$ cat src/rtl/vga_fade_core.sv
// vga_fade_core: full-screen fade/flash stage that blends the pixel stream toward a colour by level 0..16.
// Define FADE_FLASH_EN to enable the flash command (cmd 3) and the hold register.
module vga_fade_core #(
    parameter int CD = 12
) (
    input  logic          clk,
    input  logic          reset,
    input  logic [10:0]   x,
    input  logic [10:0]   y,
    input  logic          cs,
    input  logic          write,
    input  logic [13:0]   addr,
    input  logic [31:0]   wr_data,
    output logic [31:0]   rd_data,
    input  logic [CD-1:0] si_rgb,
    output logic [CD-1:0] so_rgb
);
    localparam int CW = CD / 3;
    localparam int AW = CW + 5;

    typedef enum logic [1:0] {
        IDLE = 2'd0,
        OUT  = 2'd1,
        HOLD = 2'd2,
        IN   = 2'd3
    } state_t;

    state_t        state_q, state_d;
    logic [4:0]    level_q, level_d;
    logic [7:0]    fcnt_q, fcnt_d;
    logic          flash_q, flash_d;
    logic [7:0]    hold_q;
    logic          bypass_q;
    logic [7:0]    step_q;
    logic [CD-1:0] color_q;
    logic          xy0_q;
    logic [CD-1:0] so_q;

    logic          xy0, tick;
    logic          wr_en, cmd_wr, cmd_out, cmd_in, cmd_flash, cmd_take;
    logic [7:0]    step_m1, hold_m1;
    logic [4:0]    level_up, level_dn;
    logic          busy;
    logic [CD-1:0] blend_rgb;

    // o = (s*(16-L) + c*L) >> 4; L=0 and L=16 reproduce s and c exactly
    function automatic logic [CW-1:0] blend_ch(input logic [CW-1:0] s,
                                               input logic [CW-1:0] c,
                                               input logic [4:0]    lvl);
        logic [AW-1:0] acc;
        acc = AW'(s) * (AW'(5'd16) - AW'(lvl)) + AW'(c) * AW'(lvl);
        return CW'(acc >> 4);
    endfunction

    assign xy0  = (x == 11'd0) && (y == 11'd0);
    assign tick = xy0 && !xy0_q;

    assign wr_en    = cs && write;
    assign cmd_wr   = wr_en && (addr[2:0] == 3'd1);
    assign cmd_out  = cmd_wr && (wr_data[1:0] == 2'd1);
    assign cmd_in   = cmd_wr && (wr_data[1:0] == 2'd2);
    assign cmd_take = (cmd_out && (state_q == IDLE || state_q == IN))
                   || (cmd_in && (state_q == OUT || state_q == HOLD))
                   || (cmd_flash && state_q == IDLE);

    assign step_m1  = (step_q == 8'd0) ? 8'd0 : step_q - 8'd1;
    assign hold_m1  = hold_q - 8'd1;
    assign level_up = (level_q >= 5'd16) ? 5'd16 : level_q + 5'd1;
    assign level_dn = (level_q == 5'd0) ? 5'd0 : level_q - 5'd1;
    assign busy     = (state_q != IDLE) && !(state_q == HOLD && !flash_q);

    always_comb begin
        state_d = state_q;
        level_d = level_q;
        fcnt_d  = fcnt_q;
        flash_d = flash_q;
        if (cmd_out || cmd_in) begin
            flash_d = 1'b0;
        end
        // An effective command swallows a coincident tick
        if (cmd_take) begin
            fcnt_d  = '0;
            state_d = cmd_in ? IN : OUT;
            if (cmd_flash) begin
                flash_d = 1'b1;
            end
        end else if (tick) begin
            case (state_q)
                OUT: begin
                    if (fcnt_q == step_m1) begin
                        fcnt_d  = '0;
                        level_d = level_up;
                        if (level_up == 5'd16) begin
                            state_d = (flash_d && hold_q == 8'd0) ? IN : HOLD;
                        end
                    end else begin
                        fcnt_d = fcnt_q + 8'd1;
                    end
                end
                HOLD: begin
                    // fcnt doubles as the hold-frame counter while flashing
                    if (flash_d) begin
                        if (hold_q == 8'd0 || fcnt_q == hold_m1) begin
                            state_d = IN;
                            fcnt_d  = '0;
                        end else begin
                            fcnt_d = fcnt_q + 8'd1;
                        end
                    end
                end
                IN: begin
                    if (fcnt_q == step_m1) begin
                        fcnt_d  = '0;
                        level_d = level_dn;
                        if (level_dn == 5'd0) begin
                            state_d = IDLE;
                            flash_d = 1'b0;
                        end
                    end else begin
                        fcnt_d = fcnt_q + 8'd1;
                    end
                end
                default: ;
            endcase
        end
    end

    always_ff @(posedge clk) begin
        if (reset) begin
            state_q <= IDLE;
            level_q <= '0;
            fcnt_q  <= '0;
            xy0_q   <= 1'b0;
        end else begin
            state_q <= state_d;
            level_q <= level_d;
            fcnt_q  <= fcnt_d;
            xy0_q   <= xy0;
        end
    end

    always_ff @(posedge clk) begin
        if (reset) begin
            bypass_q <= 1'b0;
            step_q   <= 8'd1;
            color_q  <= '0;
        end else if (wr_en) begin
            case (addr[2:0])
                3'd0:    bypass_q <= wr_data[0];
                3'd2:    step_q   <= wr_data[7:0];
                3'd3:    color_q  <= wr_data[CD-1:0];
                default: ;
            endcase
        end
    end

`ifdef FADE_FLASH_EN
    assign cmd_flash = cmd_wr && (wr_data[1:0] == 2'd3);

    always_ff @(posedge clk) begin
        if (reset) begin
            flash_q <= 1'b0;
            hold_q  <= 8'd0;
        end else begin
            flash_q <= flash_d;
            if (wr_en && addr[2:0] == 3'd4) begin
                hold_q <= wr_data[7:0];
            end
        end
    end
`else
    logic unused_flash;

    assign cmd_flash    = 1'b0;
    assign flash_q      = 1'b0;
    assign hold_q       = 8'd0;
    assign unused_flash = flash_d;
`endif

    always_comb begin
        blend_rgb = '0;
        for (int i = 0; i < 3; i++) begin
            blend_rgb[i*CW +: CW] = blend_ch(si_rgb[i*CW +: CW], color_q[i*CW +: CW], level_q);
        end
    end

    always_ff @(posedge clk) begin
        if (reset) begin
            so_q <= '0;
        end else begin
            so_q <= bypass_q ? si_rgb : blend_rgb;
        end
    end

    assign so_rgb = so_q;

    always_comb begin
        rd_data = 32'd0;
        case (addr[2:0])
            3'd0:    rd_data = {23'd0, busy, state_q, level_q, bypass_q};
            3'd2:    rd_data = {24'd0, step_q};
            3'd3:    rd_data = {{(32-CD){1'b0}}, color_q};
            3'd4:    rd_data = {24'd0, hold_q};
            default: rd_data = 32'd0;
        endcase
    end

    logic unused_bits;
    assign unused_bits = ^{addr[13:3], wr_data[31:CD]};

endmodule
$ cat config.mk
export PLATFORM = ihp-sg13g2
export DESIGN_NAME = vga_fade_core
export DESIGN_NICKNAME = d
export VERILOG_FILES = /design/src/rtl/vga_fade_core.sv
export SDC_FILE = /design/constraint.sdc
export NUM_CORES = 1
export LEC_CHECK = 0
export BUFFER_PORTS_ARGS = -buffer_cell sg13g2_buf_2
export CORE_MARGIN = 17
export CORE_UTILIZATION = 62
export CTS_CLUSTER_SIZE = 5
export DETAILED_ROUTE_END_ITERATION = 7
export GPL_ROUTABILITY_DRIVEN = 0
export GPL_TIMING_DRIVEN = 0
export PLACE_DENSITY = 0.84
export SETUP_SLACK_MARGIN = 0.2
export SYNTH_ARGS = -nofsm -noshare
export SYNTH_HDL_FRONTEND = slang
export SYNTH_SLANG_ARGS = --single-unit
$ cat constraint.sdc
create_clock -name clk -period 5.3 [get_ports clk]
set_clock_uncertainty 0.05 [all_clocks]
set_input_delay 0.265 -clock clk [delete_from_list [all_inputs] [get_ports clk]]
set_output_delay 0.265 -clock clk [all_outputs]
set_load 0.05 [all_outputs]
**Word level (Yosys, flattened, before mapping)**

Cells that the tools add are included.

- Input port bits: 84
- Register bits: 49

- Bitwise operators: 1
- Reductions and logical operators: 33
- Equality and inequality tests: 16
- Muxes and demuxes: 17
- Magnitude comparators: 1
- $mul: 6
- Add/subtract/negate cells: 8

Operator list:

| kind | number |
|---|---|
| $pmux 12 s3 | 1 |
| $add 8x8->8 | 3 |
| $mul 4x5->8 | 3 |
| $logic_not 11->1 | 2 |
| $mux 5 | 4 |
| $mul 4x9->8 | 2 |
| $mux 8 | 2 |
| $mux 2 | 7 |
| $mux 12 | 1 |
| $ne 3x1->1 const B | 4 |
| $logic_not 5->1 | 2 |
| $pmux 5 s2 | 1 |
| $logic_and 1x1->1 | 9 |
| $add 8x1->8 const B | 1 |
| $eq 8x8->1 | 1 |
| $logic_not 8->1 | 1 |
| $mul 5x6->8 | 1 |
| $reduce_and 2->1 | 4 |
| $sub 8x1->8 const B | 1 |
| $eq 2x2->1 const B | 3 |
| $eq 3x2->1 const B | 2 |
| $reduce_and 6->1 | 1 |
| $reduce_bool 2->1 | 3 |
| $sub 5x5->6 const A | 1 |
| other kinds (16) | 22 |

**Logic depth before layout (Yosys ltp)**

Gate-level depths: netlist of the first run.

- Word-level depth: 8
- Gate-level depth with buffers: 17

**Worst setup path before layout of the first run**

Ideal clock, no wire load.

- Kind: register -> register
- Start point: reg level_q[0]
- End point: reg so_q[11], in the netlist so_rgb[11]
- Required time: 5.123 ns
- Cell stages (with the launch flop): 15
- Path buffers: 1
- Path slack: 3.176 ns
- Arrival: 1.947 ns
- Period minus slack after synthesis: 2.124 ns
- Setup time: 0.127 ns
- Path through: dfrbpq_1 buf_8 xor2_1 nand2_2 xor2_1 xor2_1 xnor2_1 xor2_1 xnor2_1 nand4_1 a22oi_1 and3_1 o21ai_1 xnor2_1 o21ai_1

- Longest elaborated chain between the ends: 4
- Elaborated cells on any way between the ends: 5

Ends and longest elaborated chain:

| item | RTL line | text |
|---|---|---|
| start, declared | 29 | `logic [4:0] level_q, level_d;` |
| start signal, assigned | 136 | `level_q <= level_d;` |
| $sub 5x5->6 | 51 | `acc = AW'(s) * (AW'(5'd16) - AW'(lvl)) + AW'(c) * AW'(lvl);` |
| $mul 5x6->8 | 51 |  |
| $add 8x8->8 * | 51 |  |
| $mux 12 * | 191 | `so_q <= bypass_q ? si_rgb : blend_rgb;` |
| end signal, assigned | 191 |  |
| end, declared | 37 | `logic [CD-1:0] so_q;` |

Mark *: on every way between the ends. The rest lies on a longest branch, timed or not.
A chain may end at the register's enable or synchronous reset.

**Worst setup path after layout of the first run**

- Start point: reg level_q[0]
- End point: reg so_q[7], in the netlist so_rgb[7]

- Longest elaborated chain between the ends: 4
- Elaborated cells on any way between the ends: 5

Ends and longest elaborated chain:

| item | RTL line |
|---|---|
| $sub 5x5->6 | 51 |
| $mul 4x9->8 | 51 |
| $add 8x8->8 * | 51 |
| $mux 12 * | 191 |

Marks and branches as above.

==> results of run 1 <==
how the worst max path moves through the flow:
| stage | depth (start not counted) | startpoint | slack (ps) | endpoint |
|---|---|---|---|---|
| 2_1_floorplan | 14 | level_q[0] | 3180 | so_rgb[11] |
| 3_3_place_gp | 15 | level_q[0] | 2640 | so_rgb[7] |
| 3_5_place_dp | 19 | level_q[0] | 1930 | so_rgb[7] |
| 4_1_cts | 19 | level_q[0] | 1900 | so_rgb[7] |
| 5_1_grt | 19 | level_q[0] | 1670 | so_rgb[7] |
| 6_report | 19 | level_q[0] | 1790 | so_rgb[7] |
area by class of cell:
cell class	instances	area, µm²
plain buffers	145	1210
clock buffers	9	212
clock inverters	7	38.1
fillers	1235	6520
inverters	33	181
multi-input cells	1082	10800
flip-flops and latches	49	2400
tie cells	69	501
repair buffers	155	1250
sequential cells by signal, summed over array words and instances (netlist names):
register  flops
fcnt_q        8
step_q        8
level_q       5
so_rgb       12
xy0_q         1
bypass_q      1
state_q       2
color_q      12
power by group through the flow:
stage / logic [mW] / clock network, mW / registers (mW)
after CTS: 0.148 / 0.253 / 0.509
final: 0.152 / 0.248 / 0.509
after global routing: 0.164 / 0.266 / 0.509
after floorplan: 0.0942 / 0 / 0.523
after detailed placement: 0.147 / 0 / 0.514
after global placement: 0.138 / 0 / 0.514
tightest hold or removal path, delay by kind of cell:
family	cells	cell delay, ps
simple gates	1	40
buf+inv	1	60
compound gates	1	50
cells by family after synthesis:
logic type	count (synthesis)	synth area share, %
buffers and inverters	178	9.55
muxes	18	2.52
and+or+nand+nor	595	34.6
xor gates and xnor gates	145	14.4
AOI/OAI and AO/OA	324	22.3
other	2	0.0996
DFF	49	16.5
per-stage QoR:
stage / hold WS, ps / util, % / setup slack (ps)
final: 204 / 71.7 / 1790
after detailed placement: 311 / 70.7 / 1930
after global routing: 166 / 71.7 / 1670
after CTS: 185 / 71.7 / 1900
after floorplan: 265 / - / 3180
after global placement: 296 / 67.9 / 2640
cell usage in the layout (no fill, tap or decap), drive strengths merged, types with 14 or more instances in the layout:
cell and n:
dfrbpq 49, buf 309, nand2b 39, mux2 16, xor2 44, tiehi 49
inv 40, a21o 29, a221oi 23, nand4 23, or2 21, nor2b 35
nand3b 14, nand2 202, and2 27, nor3 41, a22oi 45, nor2 120
tielo 20, o21ai 127, nand3 45, xnor2 101, a21oi 100
per-layer routing:
metal	wire [µm]	vias to the layer above
Metal3	17300	818
Metal1	-	4877
Metal5	642	-
Metal2	17400	4443
Metal4	5980	69
==> flow_summary.json, run 1 <==
{
  "synth_area_leaders": "dfrbpq_1 16%, xnor2_1 10%, nand2_1 9.9%",
  "path_class": "flip-flop to flip-flop",
  "rsz0062_at_grt": "false",
  "path_clk_slew_ps": 40,
  "grt_use_metal2_pct": 36.8,
  "clock_latency_ps": 190,
  "crit_family": "buffers and inverters",
  "coreArea_um2": 23100,
  "min_period_ps": 3510,
  "switching_share_pct": 24.2,
  "clockBufferDepth": 2,
  "initial_utilization_pct": 63.1,
  "hold_buffers": 0,
  "yosysWarnings": 1,
  "tap_cells": 0,
  "worstPathArrival_ps": 3520,
  "p_int_mw": 0.689,
  "num_antenna_cells": 0,
  "die_w_um": 187,
  "synth.avg_cell_area_um2": 11.1,
  "worstRegToRegCells": 19,
  "vias": 10200,
  "fin_cells": 1549,
  "drive_gt1_share_pct": 7.75,
  "synthToLayoutAreaGrowth_pct": 13.6,
  "switchingPower_mw": 0.220,
  "antenna_found_initial": 0,
  "yosys.area.top_type": "dfrbpq_1",
  "drv_fanout": 0,
  "dp.cells": 1533,
  "viasPerCell": 6.59,
  "grt_usage_pct": 15.3,
  "power.total_mw": 0.909,
  "cts_setup_buffers": 0,
  "critPathBufInv": 8,
  "worstMarginPinSlew_ps": 411,
  "slew-limit-headroom_pct": 83.6,
  "wire_per_inst_um": 26.7,
  "gr-usage-metal4_pct": 2.77,
  "ys_seq_area_share_pct": 16.5,
  "clock-sinks": 49,
  "ys_ff_latch": 49,
  "max-cap-violations": 0,
  "die_h_um": 187,
  "fin_crit_sh_pct": 66.2,
  "hold_path_class": "primary input to flip-flop",
  "power.share.combinational_pct": 16.7,
  "finalSetupViolCount": 0,
  "h-tree-depth": 3,
  "netlist_area_um2": 14600,
  "drc": 0,
  "synthCells": 1311,
  "yosys_most_used_dff": "dfrbpq_1",
  "cts_tree": "done",
  "crit_top_cell": "buf_1",
  "fin_area_um2": 16600,
  "ir_drop_mv": 4.73,
  "grtUsagemetal3_pct": 22.8,
  "grt_pass1_wl_mm": 62.5,
  "wl_mm": 41.3,
  "cts_inserted_buffers": 9,
  "grt.overflow.total": 0,
  "hold_viol": 0,
  "hold_start": "wr_data[10]",
  "final_max_slew_viol_count": 0,
  "final_nets": 1628,
  "cp_slowest_stage_delay_ps": 260,
  "drtIter0Drc": 1013,
  "pin_count": 128,
  "first_pass_iters": 5,
  "fmax_mhz": 285,
  "grt_pass1_vias": 9321,
  "ant_nets": 0,
  "min_to": "color_q[10]",
  "p_per_area_nw_per_um2": 54.9,
  "reg2reg_to": "so_rgb[7]",
  "synth.most_common_cell": "nand2_1",
  "ys_types": 37,
  "path_cells": "buf_8 > buf_1 > buf_2 > buf_1 > buf_2 > buf_1 > buf_2 > buf_1 > a22oi_1 > o21ai_1 > xnor2_1 > nor3_1 > a221oi_1 > xnor2_1 > o21ai_1 > a221oi_1 > nor2_1 > xnor2_1 > o21ai_1",
  "busiest_layer": "Metal2",
  "hold-path-cell-count": 3,
  "die_area_um2": 35100,
  "reg2reg_slack_ps": 1790,
  "root_buffer": "buf_8",
  "grt_max_degree": 9,
  "p_leak_nw": 476,
  "cp_slowest_cell": "buf_1",
  "synth_commonest_cells": "199 x nand2_1, 127 x o21ai_1, 117 x nor2_1, 111 x buf_1, 101 x xnor2_1",
  "endpoint_kind": "flip-flop",
  "clkPwrFrac_pct": 27.3,
  "worstPathRequired_ps": 5310,
  "post_dp_cell_area_um2": 16300,
  "outcome": "finished, final reports clean",
  "ctsResizeCount": 0,
  "num_rows": 40,
  "dpl.hpwl_mm": 33.4,
  "r2r-start": "level_q[0]",
  "port_buffers": 67,
  "finalSetupTns_ps": 0,
  "crit_fanout": 8,
  "yosysTopAreaCellShare_pct": 16.5,
  "power_frac_seq_pct": 55.9,
  "worst_setup_path_start_kind": "flip-flop"
}
Power figures use the tool's default switching activity.
==> inputs of run 2 (changes only) <==
CORE_UTILIZATION = 56   (was 62)
PLACE_DENSITY = 0.8   (was 0.84)
clock period = 2.9 ns   (was 5.3 ns; I/O delays follow)
==> flow_summary.json, run 2 (synthesis results as in run 1) <==
{
  "reg2reg_to": "so_rgb[7]",
  "outcome": "finished, final reports clean",
  "crit_fanout": 8,
  "switching_share_pct": 24.1,
  "finalSetupTns_ps": 0,
  "grt_pass1_vias": 9516,
  "fin_crit_sh_pct": 92.6,
  "synthToLayoutAreaGrowth_pct": 20.7,
  "root_buffer": "buf_8",
  "die_h_um": 195,
  "tap_cells": 0,
  "p_int_mw": 1.27,
  "path_clk_slew_ps": 40,
  "worst_setup_path_start_kind": "flip-flop",
  "cp-endpoint": "so_rgb[7]",
  "worstRegToRegCells": 18,
  "num_rows": 42,
  "power.share.combinational_pct": 17.4,
  "cts_inserted_buffers": 9,
  "h-tree-depth": 3,
  "first_pass_iters": 5,
  "num_antenna_cells": 0,
  "initial_utilization_pct": 57.1,
  "reg2reg_slack_ps": 210,
  "port_buffers": 67,
  "worstMarginPinSlew_ps": 597,
  "r2r-start": "level_q[3]",
  "finalSetupViolCount": 0,
  "drv_fanout": 0,
  "clockBufferDepth": 2,
  "final_max_slew_viol_count": 0,
  "ant_nets": 0,
  "drtIter0Drc": 1190,
  "layout_commonest_cell": "buf_1",
  "coreArea_um2": 25500,
  "rsz0062_at_grt": "true",
  "hold_viol": 0,
  "final_util_pct": 68.9,
  "ir_drop_mv": 7.46,
  "hold-path-cell-count": 3,
  "slew-limit-headroom_pct": 76.2,
  "wl_mm": 43.8,
  "hold_buffers": 0,
  "worstPathArrival_ps": 2700,
  "max-cap-violations": 0,
  "final_nets": 1691,
  "switchingPower_mw": 0.402,
  "clock_latency_ps": 190,
  "p_leak_nw": 590,
  "place_ws_ps": -441,
  "fin_ws_ps": 214,
  "drive_gt1_share_pct": 11.5,
  "pin_count": 128,
  "grt_usage_pct": 14.3,
  "antenna_found_initial": 0,
  "path_class": "flip-flop to flip-flop",
  "endpoint_kind": "flip-flop",
  "power.total_mw": 1.67,
  "dpl.hpwl_mm": 33.7,
  "min_period_ps": 2690,
  "vias": 10600,
  "mostFrequentLayoutCells": "210 x buf_1, 196 x nand2_1, 127 x o21ai_1, 113 x nor2_1, 109 x buf_2",
  "viasPerCell": 6.58,
  "worstPathRequired_ps": 2910,
  "grt_pass1_wl_mm": 63.8,
  "clkPwrFrac_pct": 26.9,
  "drc": 0,
  "crit_path_start": "level_q[3]",
  "clock-sinks": 49,
  "grt.overflow.total": 0,
  "hold_path_class": "primary input to flip-flop",
  "cts_tree": "done",
  "power_frac_seq_pct": 55.7,
  "grt_max_degree": 9,
  "wire_per_inst_um": 27.2,
  "p_per_area_nw_per_um2": 94.9,
  "fmax_mhz": 372,
  "die_w_um": 195,
  "die_area_um2": 38100
}
-- run 2: cell types whose count changed in the layout (fill, tap and decap cells not counted), sizes merged --
cell,previous run,this run
buf,309,372
-- run 2: power groups by stage --
stage	clock, mW	combinational [mW]	sequential, mW
after floorplan	0	0.172	0.956
after global placement	0	0.254	0.939
after detailed placement	0	0.270	0.939
after CTS	0.454	0.277	0.930
after global routing	0.483	0.313	0.930
final	0.448	0.291	0.930
-- run 2: what timing repair did --
action,in CTS,in global routing
setup endpoints to repair,12,12
setup buffers,34,29
pin swaps,25,40
gates resized for setup,45,69
-- run 2: cell type report --
class / count / area (µm²)
inverters: 33 / 181
clock inverters: 7 / 38.1
tie cells: 69 / 501
fillers: 1356 / 7930
clock buffers: 9 / 212
multi-input cells: 1082 / 10800
plain buffers: 145 / 1310
repair buffers: 218 / 2130
flip-flops and latches: 49 / 2410
-- run 2: how the worst min path moves through the flow --
stage / start / to / slack (ps)
finish: wr_data[11] / color_q[11] / 70
global route: wr_data[11] / color_q[11] / 70
CTS: wr_data[11] / color_q[11] / 60
detailed placement: wr_data[11] / color_q[11] / 270
global placement: wr_data[11] / color_q[11] / 270
floorplan: wr_data[0] / color_q[0] / 200
-- run 2: worst max-delay path, cell delays in order, from the launching register on --
cell and delay [ps]:
dfrbpq_1 180, buf_4 110, buf_4 110, buf_4 130, buf_2 120, buf_8 100, buf_2 100, buf_4 130
nor2_1 60, a221oi_1 170, a22oi_1 170, xnor2_1 220, xnor2_1 150, xnor2_1 110, xnor2_1 130, a221oi_1 180
nor2_2 80, xnor2_1 180, o21ai_1 110
-- run 2: through the flow --
| stage | hold WS (ps) | cells | area, µm² |
|---|---|---|---|
| after floorplan | 201 | 1378 | 15100 |
| after global placement | 270 | 1445 | 15700 |
| after detailed placement | 272 | 1533 | 16300 |
| after CTS | 59.6 | 1583 | 16900 |
| after global routing | 68.6 | 1612 | 17600 |
| final | 74.8 | 1612 | 17600 |
-- run 2: metal layers --
metal | wire [µm] | up-vias | GRT usage, %
Metal1 | - | 4992 | -
Metal4 | 6470 | 96 | 1.65
Metal5 | 657 | - | 0.0904
Metal3 | 18500 | 930 | 22.8
Metal2 | 18100 | 4587 | 34.2
==> inputs of run 3 (changes only) <==
CORE_UTILIZATION = 62   (was 56)
PLACE_DENSITY = 0.84   (was 0.8)
clock period = 3.2 ns   (was 2.9 ns; I/O delays follow)
==> flow_summary.json, run 3 (synthesis results as in run 1) <==
{
  "outcome": "finished, final reports clean",
  "r2r-start": "level_q[3]",
  "dp.cells": 1533,
  "num_antenna_cells": 0,
  "dpl.hpwl_mm": 33.4,
  "max-cap-violations": 0,
  "tap_cells": 0,
  "reg2reg_slack_ps": 280,
  "ant_nets": 0,
  "h-tree-depth": 3,
  "crit_path_start": "level_q[3]",
  "fin_ws_ps": 277,
  "cp_slowest_cell": "xnor2_1",
  "p_per_area_nw_per_um2": 89.3,
  "drive_gt1_share_pct": 9.79,
  "hold_viol": 0,
  "clock-sinks": 49,
  "path_clk_slew_ps": 40,
  "drv_fanout": 0,
  "finalSetupViolCount": 0,
  "critPathBufInv": 9,
  "rsz0062_at_grt": "false",
  "drc": 0,
  "cp-endpoint": "so_rgb[7]",
  "fin_crit_sh_pct": 91.3,
  "num_rows": 40,
  "grt_usage_pct": 15.4,
  "worstRegToRegCells": 19,
  "p_leak_nw": 465,
  "mostFrequentLayoutCells": "202 x buf_1, 198 x nand2_1, 127 x o21ai_1, 118 x buf_2, 115 x nor2_1",
  "hold_buffers": 0,
  "die_area_um2": 35100,
  "reg2reg_to": "so_rgb[7]",
  "port_buffers": 67,
  "grt.overflow.total": 0,
  "path_class": "flip-flop to flip-flop",
  "synthToLayoutAreaGrowth_pct": 15.9,
  "grt_pass1_wl_mm": 63.2,
  "root_buffer": "buf_8",
  "die_h_um": 187,
  "worstMarginPinSlew_ps": 447,
  "wl_mm": 42.3,
  "drtIter0Drc": 1145,
  "crit_family": "buffers and inverters",
  "endpoint_kind": "flip-flop",
  "initial_utilization_pct": 63.1,
  "cts_tree": "done",
  "crit_fanout": 8,
  "fin_cells": 1583,
  "coreArea_um2": 23100,
  "min_period_ps": 2920,
  "vias": 10400,
  "clockBufferDepth": 2,
  "worstPathRequired_ps": 3220,
  "cts_inserted_buffers": 9,
  "die_w_um": 187,
  "worstPathArrival_ps": 2950,
  "worst_setup_path_start_kind": "flip-flop",
  "antenna_found_initial": 0,
  "wire_per_inst_um": 26.7,
  "cp_slowest_stage_delay_ps": 210,
  "layout_commonest_cell": "buf_1",
  "final_nets": 1662,
  "crit_top_cell": "buf_2",
  "viasPerCell": 6.58,
  "path_cells": "buf_2 > buf_4 > buf_2 > buf_2 > buf_1 > buf_2 > buf_2 > buf_2 > buf_2 > nor2_2 > nand2_1 > o21ai_1 > a221oi_1 > xnor2_1 > xnor2_1 > xnor2_1 > xnor2_1 > xnor2_1 > o21ai_1",
  "place_ws_ps": -175,
  "ir_drop_mv": 5.77,
  "clock_latency_ps": 190,
  "slew-limit-headroom_pct": 82.2,
  "final_util_pct": 73.2,
  "grt_max_degree": 9,
  "critical_path_depth": 19,
  "first_pass_iters": 5,
  "fmax_mhz": 342,
  "hold_path_class": "primary input to flip-flop",
  "final_max_slew_viol_count": 0,
  "grt_pass1_vias": 9401,
  "pin_count": 128
}
run 3: cell count changes in the layout (fill, tap and decap cells not counted), sizes merged:
cell  before  now
buf      372  343
run 3: per-stage QoR:
step / instance area, µm² / TNS [ps] / hold slack [ps] / total power [mW]
2_1_floorplan: 15100 / 0 / 216 / 1.02
3_3_place_gp: 15700 / 0 / 290 / 1.08
3_5_place_dp: 16300 / -600 / 292 / 1.10
4_1_cts: 16600 / 0 / 80.0 / 1.51
5_1_grt: 16900 / 0 / 61.2 / 1.56
6_report: 16900 / 0 / 99.1 / 1.51
run 3: layout make-up:
cell class	count	area, µm²
multi-input combinational	1082	10800
fill	1197	6190
sequential	49	2400
timing repair buffer	189	1560
buffer	145	1210
tie	69	501
clock buffer	9	212
inverter	33	181
clock inverter	7	38.1
run 3: routing by layer:
metal | GRT usage (%) | wire length [µm] | vias to the layer above | part of all wire [%]
Metal4 | 2.96 | 6330 | 97 | 15
Metal3 | 22.9 | 17300 | 898 | 41
Metal2 | 37.1 | 17800 | 4483 | 42
Metal5 | 0.678 | 936 | - | 2.2
Metal1 | - | - | 4933 | -
run 3: worst register-to-register path, stage delays in order, from the launching register on:
cell	delay [ps]
dfrbpq_1	170
buf_2	110
buf_4	120
buf_2	140
buf_2	120
buf_1	190
buf_2	150
buf_2	140
buf_2	110
buf_2	140
nor2_2	110
nand2_1	90
o21ai_1	80
a221oi_1	180
xnor2_1	160
xnor2_1	120
xnor2_1	180
xnor2_1	140
xnor2_1	210
o21ai_1	90
run 3: worst min-delay path by stage:
| stage | start | cells after the start | end | slack [ps] |
|---|---|---|---|---|
| floorplan | wr_data[0] | 2 | color_q[0] | 220 |
| global placement | wr_data[4] | 3 | step_q[4] | 290 |
| detailed placement | wr_data[9] | 3 | color_q[9] | 290 |
| CTS | wr_data[5] | 3 | color_q[5] | 80 |
| global route | wr_data[10] | 3 | color_q[10] | 60 |
| finish | wr_data[10] | 3 | color_q[10] | 100 |
run 3: power by group:
part	switching [mW]	internal (mW)	total, mW
clock	0.197	0.214	0.411
sequential	0.00297	0.840	0.843
combinational	0.166	0.0887	0.255
total	0.366	1.14	1.51
run 3: repair_timing:
item / CTS / global route
gates cloned: 0 / 0
setup endpoints to repair: 11 / 11
resized for setup: 9 / 23
setup buffers: 8 / 26
pin swaps: 5 / 14
